[src/rtl/moore_seq_det_pkg.sv]
`default_nettype none
// ============================================================================
// Module  : moore_seq_det_pkg
// Brief   : Shared types, legal-range constants and helpers for the
//           parametrised Moore serial-pattern detector.
// Revision: 1.0 - initial release
// ============================================================================
package moore_seq_det_pkg;

  // Detection mode, taken from the overlap input on every consume cycle.
  typedef enum logic {
    DET_NONOVL = 1'b0,
    DET_OVL    = 1'b1
  } det_mode_e;

  // Legal range for the pattern length.
  localparam int unsigned PAT_W_MIN = 2;
  localparam int unsigned PAT_W_MAX = 32;

  // Bits needed to hold a fill count in the range 0..pat_w.
  function automatic int unsigned fill_width(input int unsigned pat_w);
    return $clog2(pat_w + 1);
  endfunction

  // True when pat_w lies inside the supported range.
  function automatic bit pat_w_legal(input int unsigned pat_w);
    return (pat_w >= PAT_W_MIN) && (pat_w <= PAT_W_MAX);
  endfunction

endpackage : moore_seq_det_pkg
`default_nettype wire

[src/rtl/moore_seq_det_sat_counter.sv]
`default_nettype none
// ============================================================================
// Module  : sat_counter
// Brief   : Saturating up-counter used for the detector match count.
//           A clear that coincides with an increment gives 1, so the
//           match on the clearing edge is not lost.
//           Built only when MOORE_SEQ_DET_COUNT_EN is defined.
// Revision: 1.0 - initial release
// ============================================================================
`ifdef MOORE_SEQ_DET_COUNT_EN
module sat_counter #(
  parameter int unsigned W = 8
) (
  input  logic         clk,
  input  logic         reset,
  input  logic         clr,
  input  logic         inc,
  output logic [W-1:0] cnt
);

  localparam logic [W-1:0] C_CNT_MAX = '1;

  logic [W-1:0] cnt_q;
  logic [W-1:0] cnt_d;

  // Next count: clear wins over increment, increment stops at all-ones.
  always_comb begin
    cnt_d = cnt_q;
    if (clr) begin
      cnt_d = inc ? W'(1) : '0;
    end else if (inc && (cnt_q != C_CNT_MAX)) begin
      cnt_d = cnt_q + W'(1);
    end
  end

  // Count register with asynchronous active-low reset.
  always_ff @(posedge clk or negedge reset) begin
    if (!reset) begin
      cnt_q <= '0;
    end else begin
      cnt_q <= cnt_d;
    end
  end

  assign cnt = cnt_q;

endmodule : sat_counter
`endif
`default_nettype wire

[src/rtl/moore_seq_det.sv]
`default_nettype none
// ============================================================================
// Module  : moore_seq_det
// Brief   : Parametrised Moore serial-pattern detector. Matches a runtime
//           loadable PAT_W-bit pattern (MSB = oldest bit) on a qualified
//           serial stream, overlapping or non-overlapping. op is registered
//           and pulses for one cycle per match.
//           Optional saturating match counter: define MOORE_SEQ_DET_COUNT_EN.
//           Without it match_cnt is tied to 0 and cnt_clr is ignored.
// Revision: 1.0 - initial release
// ============================================================================
module moore_seq_det
  import moore_seq_det_pkg::*;
#(
  parameter int unsigned          PAT_W   = 4,
  parameter logic [PAT_W-1:0]     RST_PAT = PAT_W'(4'b1001),
  parameter int unsigned          CNT_W   = 8
) (
  input  logic             clk,
  input  logic             reset,
  input  logic             ip_valid,
  input  logic             ip,
  input  logic             pat_load,
  input  logic [PAT_W-1:0] pat_in,
  input  logic             overlap,
  input  logic             cnt_clr,
  output logic             op,
  output logic [CNT_W-1:0] match_cnt
);

  localparam int unsigned        FILL_W    = fill_width(PAT_W);
  localparam logic [FILL_W-1:0]  C_FILL_FULL = FILL_W'(PAT_W);

  // Out-of-range pattern lengths are rejected at elaboration.
  if (!pat_w_legal(PAT_W)) begin : g_bad_pat_w
    $error("moore_seq_det: PAT_W out of range");
  end

  // State registers and their next-state values.
  logic [PAT_W-1:0]  pat_q,  pat_d;
  logic [PAT_W-1:0]  hist_q, hist_d;
  logic [FILL_W-1:0] fill_q, fill_d;
  logic              op_q,   op_d;

  // Combinational helpers.
  logic [PAT_W-1:0]  hist_shift;
  logic [FILL_W-1:0] fill_inc;
  logic              match;
  det_mode_e         mode;

  assign mode       = det_mode_e'(overlap);
  assign hist_shift = {hist_q[PAT_W-2:0], ip};
  // Fill saturates at PAT_W: once full, every further bit is a candidate.
  assign fill_inc   = (fill_q == C_FILL_FULL) ? fill_q : (fill_q + FILL_W'(1));

  // Next-state and match decode; load overrides any bit on the same cycle.
  always_comb begin
    pat_d  = pat_q;
    hist_d = hist_q;
    fill_d = fill_q;
    op_d   = 1'b0;
    match  = 1'b0;
    if (pat_load) begin
      pat_d  = pat_in;
      hist_d = '0;
      fill_d = '0;
    end else if (ip_valid) begin
      hist_d = hist_shift;
      // A match needs a full window of fresh bits, not just equal history.
      match  = (hist_shift == pat_q) && (fill_inc == C_FILL_FULL);
      op_d   = match;
      if (match && (mode == DET_NONOVL)) begin
        // Restart the window so matched bits cannot seed the next match.
        fill_d = '0;
      end else begin
        fill_d = fill_inc;
      end
    end
  end

  // State registers with asynchronous active-low reset.
  always_ff @(posedge clk or negedge reset) begin
    if (!reset) begin
      pat_q  <= RST_PAT;
      hist_q <= '0;
      fill_q <= '0;
      op_q   <= 1'b0;
    end else begin
      pat_q  <= pat_d;
      hist_q <= hist_d;
      fill_q <= fill_d;
      op_q   <= op_d;
    end
  end

  assign op = op_q;

`ifdef MOORE_SEQ_DET_COUNT_EN
  // Match counter advances on the same edge that raises op.
  sat_counter #(
    .W (CNT_W)
  ) u_sat_counter (
    .clk   (clk),
    .reset (reset),
    .clr   (cnt_clr),
    .inc   (match),
    .cnt   (match_cnt)
  );
`else
  // Counter not built: output tied low, clear input intentionally unused.
  logic w_unused_cnt_clr;
  assign w_unused_cnt_clr = cnt_clr;
  assign match_cnt        = '0;
`endif

endmodule : moore_seq_det
`default_nettype wire

[config.mk]
export PLATFORM = asap7
export DESIGN_NAME = moore_seq_det
export DESIGN_NICKNAME = d
export VERILOG_FILES = /design/src/rtl/moore_seq_det_pkg.sv /design/src/rtl/moore_seq_det_sat_counter.sv /design/src/rtl/moore_seq_det.sv
export SDC_FILE = /design/constraint.sdc
export NUM_CORES = 1
export LEC_CHECK = 0
export ABC_AREA = 1
export BUFFER_PORTS_ARGS = -buffer_cell BUFx3_ASAP7_75t_R
export CAP_MARGIN = 25
export CORE_MARGIN = 2
export CORE_UTILIZATION = 50
export CORNER = BC
export CTS_BUF_LIST = BUFx8_ASAP7_75t_R
export CTS_CLUSTER_SIZE = 12
export DETAILED_ROUTE_END_ITERATION = 7
export PLACE_DENSITY = 0.75
export SYNTH_ARGS = -nofsm -noshare
export SYNTH_HDL_FRONTEND = slang
export SYNTH_SLANG_ARGS = --single-unit
[constraint.sdc]
# times in ps, capacitances in fF
create_clock -name clk -period 210 [get_ports clk]
set_clock_uncertainty 20 [all_clocks]
set_input_delay 63 -clock clk [delete_from_list [all_inputs] [get_ports clk]]
set_output_delay 63 -clock clk [all_outputs]
set_load 3 [all_outputs]
After elaboration in Yosys (flattened, before gate mapping)
Index checks and enable logic that the tools add are counted.
{"block": "totals", "register_bits": 11, "inputBits": 11, "out_inout_bits": 9, "elab_cells": 20}
{"block": "classes", "add_sub_neg": 1, "n_eq_ne": 3, "muxes": 8, "n_bitwise": 1, "n_reduce_logical": 3}
{"operator": "two-way mux 3 bit", "n": 6}
{"operator": "== test 3 bit, second input constant", "n": 2}
{"operator": "== test 4 bit", "n": 1}
{"operator": "adder 3 x 1 -> 3 bit, second input constant", "n": 1}
{"operator": "logical AND 1 bit", "n": 2}
{"operator": "two-way mux 1 bit", "n": 2}
{"operator": "nonzero test 2 bit", "n": 1}
{"operator": "inverter 1 bit", "n": 1}

Depth between registers and ports, before layout
Gate-level depths: netlist of the first run.
{"block": "depth", "ltp_word": 8, "ltp_mapped": 7, "depth_no_buf": 6}

Worst setup path before layout of the first run
No wires, ideal clock.
{"block": "synth_timing", "kind": "input port to flip-flop", "from": "in pat_load", "to": "reg fill_q[1]", "setup_ps": 14.7, "arrival_time_ps": 136.4, "t_required_ps": 175.3, "slack_ps": 38.9, "cell_stages": 7, "n_path_buf": 1, "cell_sequence": "BUFx6f -> INVx3 -> AND2x4 -> INVx4 -> NOR2x1 -> AO21x1 -> OA21x2"}
{"block": "synth_via", "elab_chain_len": 1, "word_cells_on_any_way": 2, "classes_between": "mux: 1; reduce/logical: 1"}
{"item": "start, declared", "line_no": "moore_seq_det.sv:23", "source": "input logic pat_load,"}
{"item": "two-way mux 3 bit / nonzero test 2 bit (equally long branches)"}
{"item": "end signal, assigned", "line_no": "moore_seq_det.sv:91", "source": "fill_q <= fill_d;"}
{"item": "end, declared", "line_no": "moore_seq_det.sv:42", "source": "logic [FILL_W-1:0] fill_q, fill_d;"}
Parallel ways exist; a longest one is shown, timed or not.
A chain may end at the register's enable or synchronous reset.

Worst setup path after layout of the first run
{"block": "layout_timing", "from": "reg op_q (netlist: op)", "to": "out op"}
{"item": "start, declared", "line_no": "moore_seq_det.sv:43", "source": "logic op_q, op_d;"}
{"item": "start signal, assigned", "line_no": "moore_seq_det.sv:92", "source": "op_q <= op_d;"}
{"item": "end, declared", "line_no": "moore_seq_det.sv:27", "source": "output logic op,"}
No word-level cell between the ends.

==> results of run 1 <==
cell type report:
cell class	count	area (sq um)	area share, %
flip-flops and latches	11	4.17	35.8
well taps	30	0.875	7.51
clock buffers	3	0.525	4.51
repair buffers	10	0.875	7.51
tie cells	19	0.831	7.13
clock inverters	1	0.0437	0.375
multi-input cells	35	3.86	33.2
inverters	9	0.467	4.01
layer usage:
layer  wire, microns  share of wire [%]
M5                 9                5.8
M2                64                 41
M3                68                 44
M6                 0                  0
M4                13                8.4
M7                 0                  0
metrics by stage:
step / area, sq um / setup WS (ps) / instances / total power [uW]
floorplan: 10.1 / 38.9 / 83 / 94.6
global placement: 11.1 / 28.9 / 114 / 98.8
detailed placement: 11.1 / 28.5 / 114 / 99.2
CTS: 11.6 / 34.3 / 118 / 193
global route: 11.6 / 31.4 / 118 / 198
finish: 11.6 / 34.9 / 118 / 193
kinds of logic (layout without fill, tap and decap cells):
family	count (synthesis)	in the layout	synth area share, %
compound gates	13	13	14.1
xor+xnor	4	4	6.89
buf+inv	18	23	12.8
flops	11	11	44.8
other cells	2	19	0.939
simple gates	18	18	20.5
flip-flops by register name, summed over array words and instances, names as in the netlist:
| name | cells |
|---|---|
| pat_q | 4 |
| hist_q | 3 |
| fill_q | 3 |
| op | 1 |
worst min-delay path by stage:
| stage | start | cells past startpoint | to |
|---|---|---|---|
| finish | reset | 1 | fill_q[0] |
| global route | reset | 1 | fill_q[0] |
| CTS | reset | 1 | fill_q[1] |
| detailed placement | hist_q[0] | 2 | hist_q[1] |
| global placement | hist_q[2] | 2 | hist_q[2] |
| floorplan | reset | 0 | pat_q[0] |
power groups by stage:
stage | Clock (uW) | Sequential [uW] | Combinational, uW
6_report | 94.4 | 63.3 | 35.2
5_1_grt | 97.5 | 63.5 | 36.9
2_1_floorplan | 0 | 63.7 | 30.9
4_1_cts | 94.5 | 63.3 | 35.1
3_3_place_gp | 0 | 64.1 | 34.6
3_5_place_dp | 0 | 64.2 | 35.0
cell usage in the layout (no fill, tap or decap):
cell type	count
INVx3	1
TIEHIx1	11
TIELOx1	8
BUFx8	3
OAI21x1	1
AO22x1	3
DFFASRHQNx1	11
OA21x2	1
AND2x4	1
BUFx3	10
XOR2x2	1
NAND2x1	5
AND3x1	1
NOR2x1	7
AO21x1	8
INVx4	1
INVx1	8
NOR2x2	1
NOR3x1	2
NAND3x1	1
XNOR2x2	3
==> flow_metrics.tcl, run 1 <==
set metrics [dict create \
    cp_cell_sequence "INVx1 -> BUFx3" \
    routed_wl_microns 155 \
    grtUsageTotal_pct 2.89 \
    hold_viol_final 0 \
    synthMostInstantiatedCell "DFFASRHQNx1" \
    via_per_inst 4.70 \
    r2r_end "fill_q[2]" \
    criticalPathCategory "reg2out" \
    dp_hpwl_microns 133 \
    cp_max_fo 1 \
    yosys.area.top_type "DFFASRHQNx1" \
    postSynthAreaPerCell_sq_um 0.141 \
    row_count 15 \
    worst-path-stages 2 \
    reg2reg_depth 5 \
    use_m3_pct 5.08 \
    die_w_microns 8.32 \
    syn_to_final_growth_pct 25.0 \
    clk_path_buf_depth 2 \
    cts_hold_buffers 0 \
    cts_buffers 3 \
    r2r_slack_ps 46 \
    p_leak_uw 0.00518 \
    synth_async_sr_flop_share_pct 100 \
    period_needed_ps 175 \
    grt_pass1_wl_microns 248 \
    endpoint "op" \
    synthTopCellsByArea "DFFASRHQNx1, AO21x1, NOR2x1" \
    path_buf_inv 2 \
    ant_nets 0 \
    io_pins 20 \
    synthCells 66 \
    pwr-share-seq_pct 32.8 \
    ir_drop_uv 6120 \
    gr-total-overflow 0 \
    whs_ps 7.98 \
    dr.pass1.iters 2 \
    startpoint_type "register" \
    yosysWarnings 1 \
    ys_ff_latch 11 \
    synth.distinct_cells 21 \
    path_clk_slew_ps 9 \
    grt_setup_unrepaired "no" \
    cts_tree "built" \
    cts_resized 0 \
    cpMaxStageDelayCell "DFFASRHQNx1" \
    ys_top_cells_by_count "DFFASRHQNx1, AO21x1, BUFx2" \
    core_sq_um 17.1 \
    grt_max_degree 12 \
    use_m2_pct 5.83 \
    cts_setup_buffers 0 \
    gp_congestion 0.512 \
    n_fill_cell 99 \
    nNetsFinal 100 \
    crit_start "op" \
    num_vias 555 \
    wl_per_cell_microns 1.31 \
    drive_gt1_share_pct 25.0 \
    p_sw_uw 52.6 \
    slew_headroom_pct 86.6 \
    initial_utilization_pct 54.6 \
    setup_viol 0 \
    drc 0 \
    m4_usage_pct 1.74 \
    port_buffers 10 \
    p_comb_share_pct 18.2 \
    die_y_microns 8.32 \
    maxSlewViolCount 0 \
    critPathCaptureType "primary output" \
    finalCritPeriodShare_pct 83.4 \
    hold_path.class "in2async" \
    max-cap-violations 0 \
    clockPowerShare_pct 48.9 \
    dieArea_sq_um 69.2 \
    n_antenna_cell 0 \
    power_density_mw_per_mm2 16600 \
    fmax_mhz 5710 \
    ys_seq_area_share_pct 44.8 \
    synth_area_sq_um 9.32 \
    cts_max_level 1 \
    fin_util_pct 68.3 \
    outcome "completed" \
    arrival_ps 92 \
    grt.busiest_layer "M2" \
    drt-initial-drc-count 22 \
    grt_pass1_vias 566 \
    critical_path.top_delay_family "flip-flops" \
    clk_latency_ps 32 \
    cp.required_ps 127 \
    cts_root_buf "BUFx8" \
    r2r-start "fill_q[0]" \
    internal-power_uw 140 \
    synth.top_cell.area_share_pct 44.8 \
    cpPeakStageDelay_ps 38 \
    clock-sinks 11 \
    fin_tns_setup_ps 0 \
    ys.flop_type "DFFASRHQNx1" \
    tightest_slew_ps 42.8 \
    swShare_pct 27.3 \
]
No activity file was read; power rests on OpenSTA's default activity.
==> run 2: changes to the inputs <==
Settings changed: CORE_UTILIZATION 50 to 48, PLACE_DENSITY 0.75 to 0.76.
Clock period 210 ps to 150 ps, I/O delays scaled along.
==> flow_metrics.tcl, run 2 (synthesis gave the netlist of run 1 again) <==
set metrics [dict create \
    regMostFlops "pat_q" \
    grt_setup_unrepaired "yes" \
    routed_wl_microns 169 \
    finalCritPeriodShare_pct 105 \
    nNetsFinal 114 \
    worst-path-stages 2 \
    criticalPathCategory "reg2out" \
    reg_top3 "pat_q: 4 flops, fill_q: 3 flops, hist_q: 3 flops" \
    die_y_microns 8.41 \
    swShare_pct 27.1 \
    wl_m2_microns 68 \
    pwr-share-seq_pct 31.3 \
    mostFrequentLayoutCells "BUFx3, DFFASRHQNx1, TIEHIx1" \
    tightest_slew_ps 38.2 \
    r2r_end "fill_q[2]" \
    clockPowerShare_pct 46.9 \
    syn_to_final_growth_pct 38.0 \
    io_pins 20 \
    p_comb_share_pct 21.8 \
    wl_m3_microns 71 \
    setup_viol 3 \
    dieArea_sq_um 70.6 \
    num_vias 597 \
    drive_gt1_share_pct 35.3 \
    cts_max_level 1 \
    cts_tree "built" \
    outcome "finished, violations left" \
    cts_resized 0 \
    critPathCaptureType "primary output" \
    clk_path_buf_depth 2 \
    p_total_uw 281 \
    reg2reg_depth 6 \
    ir_drop_uv 6390 \
    crit_start "op" \
    slew_headroom_pct 88.1 \
    largest_reg_flops 4 \
    drc 0 \
    cpMaxStageDelayCell "DFFASRHQNx1" \
    final_area_sq_um 12.9 \
    port_buffers 10 \
    clock-sinks 11 \
    layout_commonest_cell "BUFx3" \
    ant_nets 0 \
    p_leak_uw 0.00641 \
    setup_ws_ps -7.03 \
    endpoint "op" \
    clk_latency_ps 32 \
    fmax_mhz 6370 \
    path_clk_slew_ps 9 \
    dr.pass1.iters 2 \
    path_buf_inv 2 \
    wl_m4_microns 18 \
    dp_hpwl_microns 140 \
    arrival_ps 92 \
    initial_utilization_pct 53.3 \
    gr-total-overflow 0 \
    p_sw_uw 76.1 \
    wl_per_cell_microns 1.28 \
    cpPeakStageDelay_ps 38 \
    internal-power_uw 205 \
    gp_congestion 0.504 \
    row_count 15 \
    cp_cell_sequence "INVx1 -> BUFx3" \
    place_area_sq_um 12.2 \
    drt-initial-drc-count 15 \
    core_sq_um 17.5 \
    n_antenna_cell 0 \
    critical_path.top_delay_family "flip-flops" \
    grtUsageTotal_pct 3.24 \
    cp.required_ps 85 \
    cp_max_fo 1 \
    violations "negative setup slack" \
    cts_buffers 3 \
    grt_pass1_wl_microns 278 \
    startpoint_type "register" \
    grt_max_degree 12 \
    r2r-start "fill_q[0]" \
    hold_viol_final 0 \
    cts_root_buf "BUFx8" \
    maxSlewViolCount 0 \
    via_per_inst 4.52 \
    hold_path.class "in2async" \
    grt_pass1_vias 595 \
    die_w_microns 8.41 \
    power_density_mw_per_mm2 21900 \
    period_needed_ps 157 \
    max-cap-violations 0 \
    r2r_slack_ps -7 \
]
-- run 2: layout make-up --
type | instances | area [sq um]
clock buffers | 3 | 0.525
clock inverters | 1 | 0.0437
fillers | 105 | 4.64
inverters | 9 | 0.467
multi-input cells | 35 | 3.86
flip-flops and latches | 11 | 4.17
well taps | 30 | 0.875
tie cells | 19 | 0.831
repair buffers | 24 | 2.08
-- run 2: worst register-to-register path, stage by stage (launching register included) --
cell         delay, ps
DFFASRHQNx1         52
NOR2x2              15
NAND2x1             13
NAND2x1              9
NAND2x1             13
NOR3x1              12
OAI21x1             10
-- run 2: power by group through the flow --
stage / sequential (uW) / combinational (uW) / clock [uW]
after global placement: 89.1 / 59.1 / 0
after detailed placement: 89.3 / 59.7 / 0
after global routing: 88.3 / 64.1 / 138
after floorplan: 89.2 / 44.4 / 0
after CTS: 88.1 / 60.9 / 133
final: 88.0 / 61.3 / 132
-- run 2: what timing repair did --
action,4_1_cts,5_1_grt
hold buffers,1,0
setup endpoints to repair,3,4
cloned,0,0
hold endpoints to repair,11,0
pin swaps,1,1
setup buffers,0,0
-- run 2: worst min path at each step --
stage	start	end	slack, ps
after CTS	reset	pat_q[2]	2
final	reset	hist_q[1]	1
after floorplan	reset	pat_q[0]	-0.8
after detailed placement	reset	pat_q[3]	29
after global placement	reset	hist_q[2]	30
after global routing	reset	hist_q[2]	2
-- run 2: metal layers --
metal,part of all wire (%),track usage [%],vias to the layer above
M4,11,2.19,11
M5,6.5,1.79,0
M7,0,0,-
M2,40,6.69,310
M3,42,5.42,26
M1,-,-,250
M6,0,0,0
-- run 2: stage by stage --
stage	TNS [ps]	util [%]	setup slack, ps	std cells	hold slack [ps]
floorplan	-6.48	-	-5.97	83	-0.792
global placement	-13.5	69.8	-5.01	127	29.5
detailed placement	-16.8	69.8	-6.33	127	29.3
CTS	-19.5	73.5	-7.70	132	1.61
global route	-33.0	73.5	-11.7	132	1.73
finish	-18.9	73.5	-7.03	132	1.16
==> run 3: changes to the inputs <==
Settings changed: GPL_TIMING_DRIVEN set to 0, SLEW_MARGIN set to 30.
==> flow_metrics.tcl, run 3 (synthesis gave the netlist of run 1 again) <==
set metrics [dict create \
    hold_viol_final 0 \
    grt_max_degree 12 \
    internal-power_uw 204 \
    critPathCaptureType "primary output" \
    ant_nets 0 \
    path_clk_slew_ps 9 \
    ir_drop_uv 5450 \
    wl_m2_microns 60 \
    row_count 15 \
    routed_wl_microns 164 \
    layout_commonest_cell "BUFx3" \
    wl_m4_microns 21 \
    path_buf_inv 2 \
    initial_utilization_pct 53.3 \
    r2r_slack_ps -7 \
    clockPowerShare_pct 47.3 \
    use_m2_pct 6.02 \
    nNetsFinal 113 \
    wl_m3_microns 71 \
    grt.busiest_layer "M2" \
    r2r-start "fill_q[0]" \
    via_per_inst 4.56 \
    grt_pass1_wl_microns 261 \
    power_density_mw_per_mm2 21800 \
    die_w_microns 8.41 \
    cp_max_fo 1 \
    hold_path.class "in2async" \
    r2r_end "fill_q[2]" \
    dr.pass1.iters 2 \
    crit_start "op" \
    cp_cell_sequence "INVx1 -> BUFx3" \
    reg_top3 "pat_q: 4 flops, fill_q: 3 flops, hist_q: 3 flops" \
    fmax_mhz 6370 \
    drc 0 \
    setup_ws_ps -7.03 \
    p_leak_uw 0.00648 \
    p_total_uw 279 \
    largest_reg_flops 4 \
    grt_setup_unrepaired "yes" \
    violations "negative setup slack" \
    period_needed_ps 157 \
    cp.required_ps 85 \
    num_vias 597 \
    regMostFlops "pat_q" \
    finalCritPeriodShare_pct 105 \
    drive_gt1_share_pct 34.7 \
    cts_buffers 3 \
    endpoint "op" \
    slew_headroom_pct 88.0 \
    drt-initial-drc-count 16 \
    mostFrequentLayoutCells "BUFx3, DFFASRHQNx1, TIEHIx1, BUFx2" \
    core_sq_um 17.5 \
    outcome "finished, violations left" \
    cts_resized 0 \
    cts_max_level 1 \
    io_pins 20 \
    dieArea_sq_um 70.6 \
    syn_to_final_growth_pct 37.7 \
    die_y_microns 8.41 \
    arrival_ps 92 \
    pwr-share-seq_pct 31.6 \
    reg2reg_depth 5 \
    grtUsageTotal_pct 3.09 \
    max-cap-violations 0 \
    fin_util_pct 73.3 \
    clk_path_buf_depth 2 \
    startpoint_type "register" \
    setup_viol 3 \
    p_comb_share_pct 21.1 \
    grt_pass1_vias 590 \
    critical_path.top_delay_family "flip-flops" \
    tightest_slew_ps 38.3 \
    n_antenna_cell 0 \
    gp_congestion 0.483 \
    swShare_pct 27.1 \
    criticalPathCategory "reg2out" \
    use_m3_pct 5.29 \
    cts_root_buf "BUFx8" \
    p_sw_uw 75.6 \
    cts_tree "built" \
    worst-path-stages 2 \
    m4_usage_pct 2.30 \
    cpPeakStageDelay_ps 38 \
    cpMaxStageDelayCell "DFFASRHQNx1" \
    maxSlewViolCount 0 \
    clk_latency_ps 32 \
    wl_per_cell_microns 1.25 \
    dp_hpwl_microns 128 \
    clock-sinks 11 \
    gr-total-overflow 0 \
    port_buffers 9 \
]
[run 3: cell count changes in the layout (fill, tap and decap cells not counted)]
cell	before	now
BUFx3	23	13
BUFx2	1	9
BUFx12f	0	1
[run 3: power by group through the flow]
stage                     Combinational, uW  Sequential (uW)  Clock, uW
after CTS                              58.2             88.3        133
after detailed placement               55.4             89.7          0
final                                  59.0             88.2        132
after global placement                 54.8             89.7          0
after global routing                   61.6             88.6        137
after floorplan                        44.4             89.2          0
[run 3: worst register-to-register path, delay by kind of cell (launching register included)]
kind | cells | stage delay, ps
AO/OA/AOI/OAI | 3 | 43
buffers and inverters | 2 | 28
flip-flops | 1 | 52
[run 3: how the worst min path moves through the flow]
| stage | endpoint | slack (ps) | from | cells after the start |
|---|---|---|---|---|
| after global placement | pat_q[3] | 29 | reset | 1 |
| after CTS | hist_q[2] | 2 | reset | 2 |
| after floorplan | pat_q[0] | -0.8 | reset | 0 |
| final | pat_q[2] | 1 | reset | 2 |
| after detailed placement | pat_q[3] | 29 | reset | 1 |
| after global routing | pat_q[2] | 2 | reset | 2 |
[run 3: through the flow]
stage               cell area [sq um]  worst slack [ps]  hold WS [ps]  setup TNS, ps  instances
finish                           12.8             -7.03          1.38          -18.2        131
global route                     12.8             -11.1          1.76          -30.6        131
CTS                              12.7             -7.96          1.53          -18.5        130
detailed placement               11.8             -10.7          29.4          -15.7        122
global placement                 11.8             -9.95          29.4          -13.9        122
floorplan                        10.2             -5.97        -0.792          -6.48         83
[run 3: routing by layer]
layer	share of wire (%)	up-vias
M1	-	248
M4	13	11
M6	0	0
M2	37	302
M5	6.1	0
M3	43	36
M7	0	-
[run 3: area by class of cell]
class / count / area [sq um]
plain buffers: 9 / 0.846
clock buffers: 3 / 0.525
clock inverters: 1 / 0.0437
fillers: 93 / 4.67
inverters: 9 / 0.467
multi-input cells: 35 / 3.86
flip-flops and latches: 11 / 4.17
well taps: 30 / 0.875
tie cells: 19 / 0.831
repair buffers: 14 / 1.21
[run 3: timing repair]
item	4_1_cts	5_1_grt
pin swaps	2	2
setup buffers	3	1
hold buffers	1	0
endpoints found under the hold margin	11	0
setup endpoints to repair	2	4
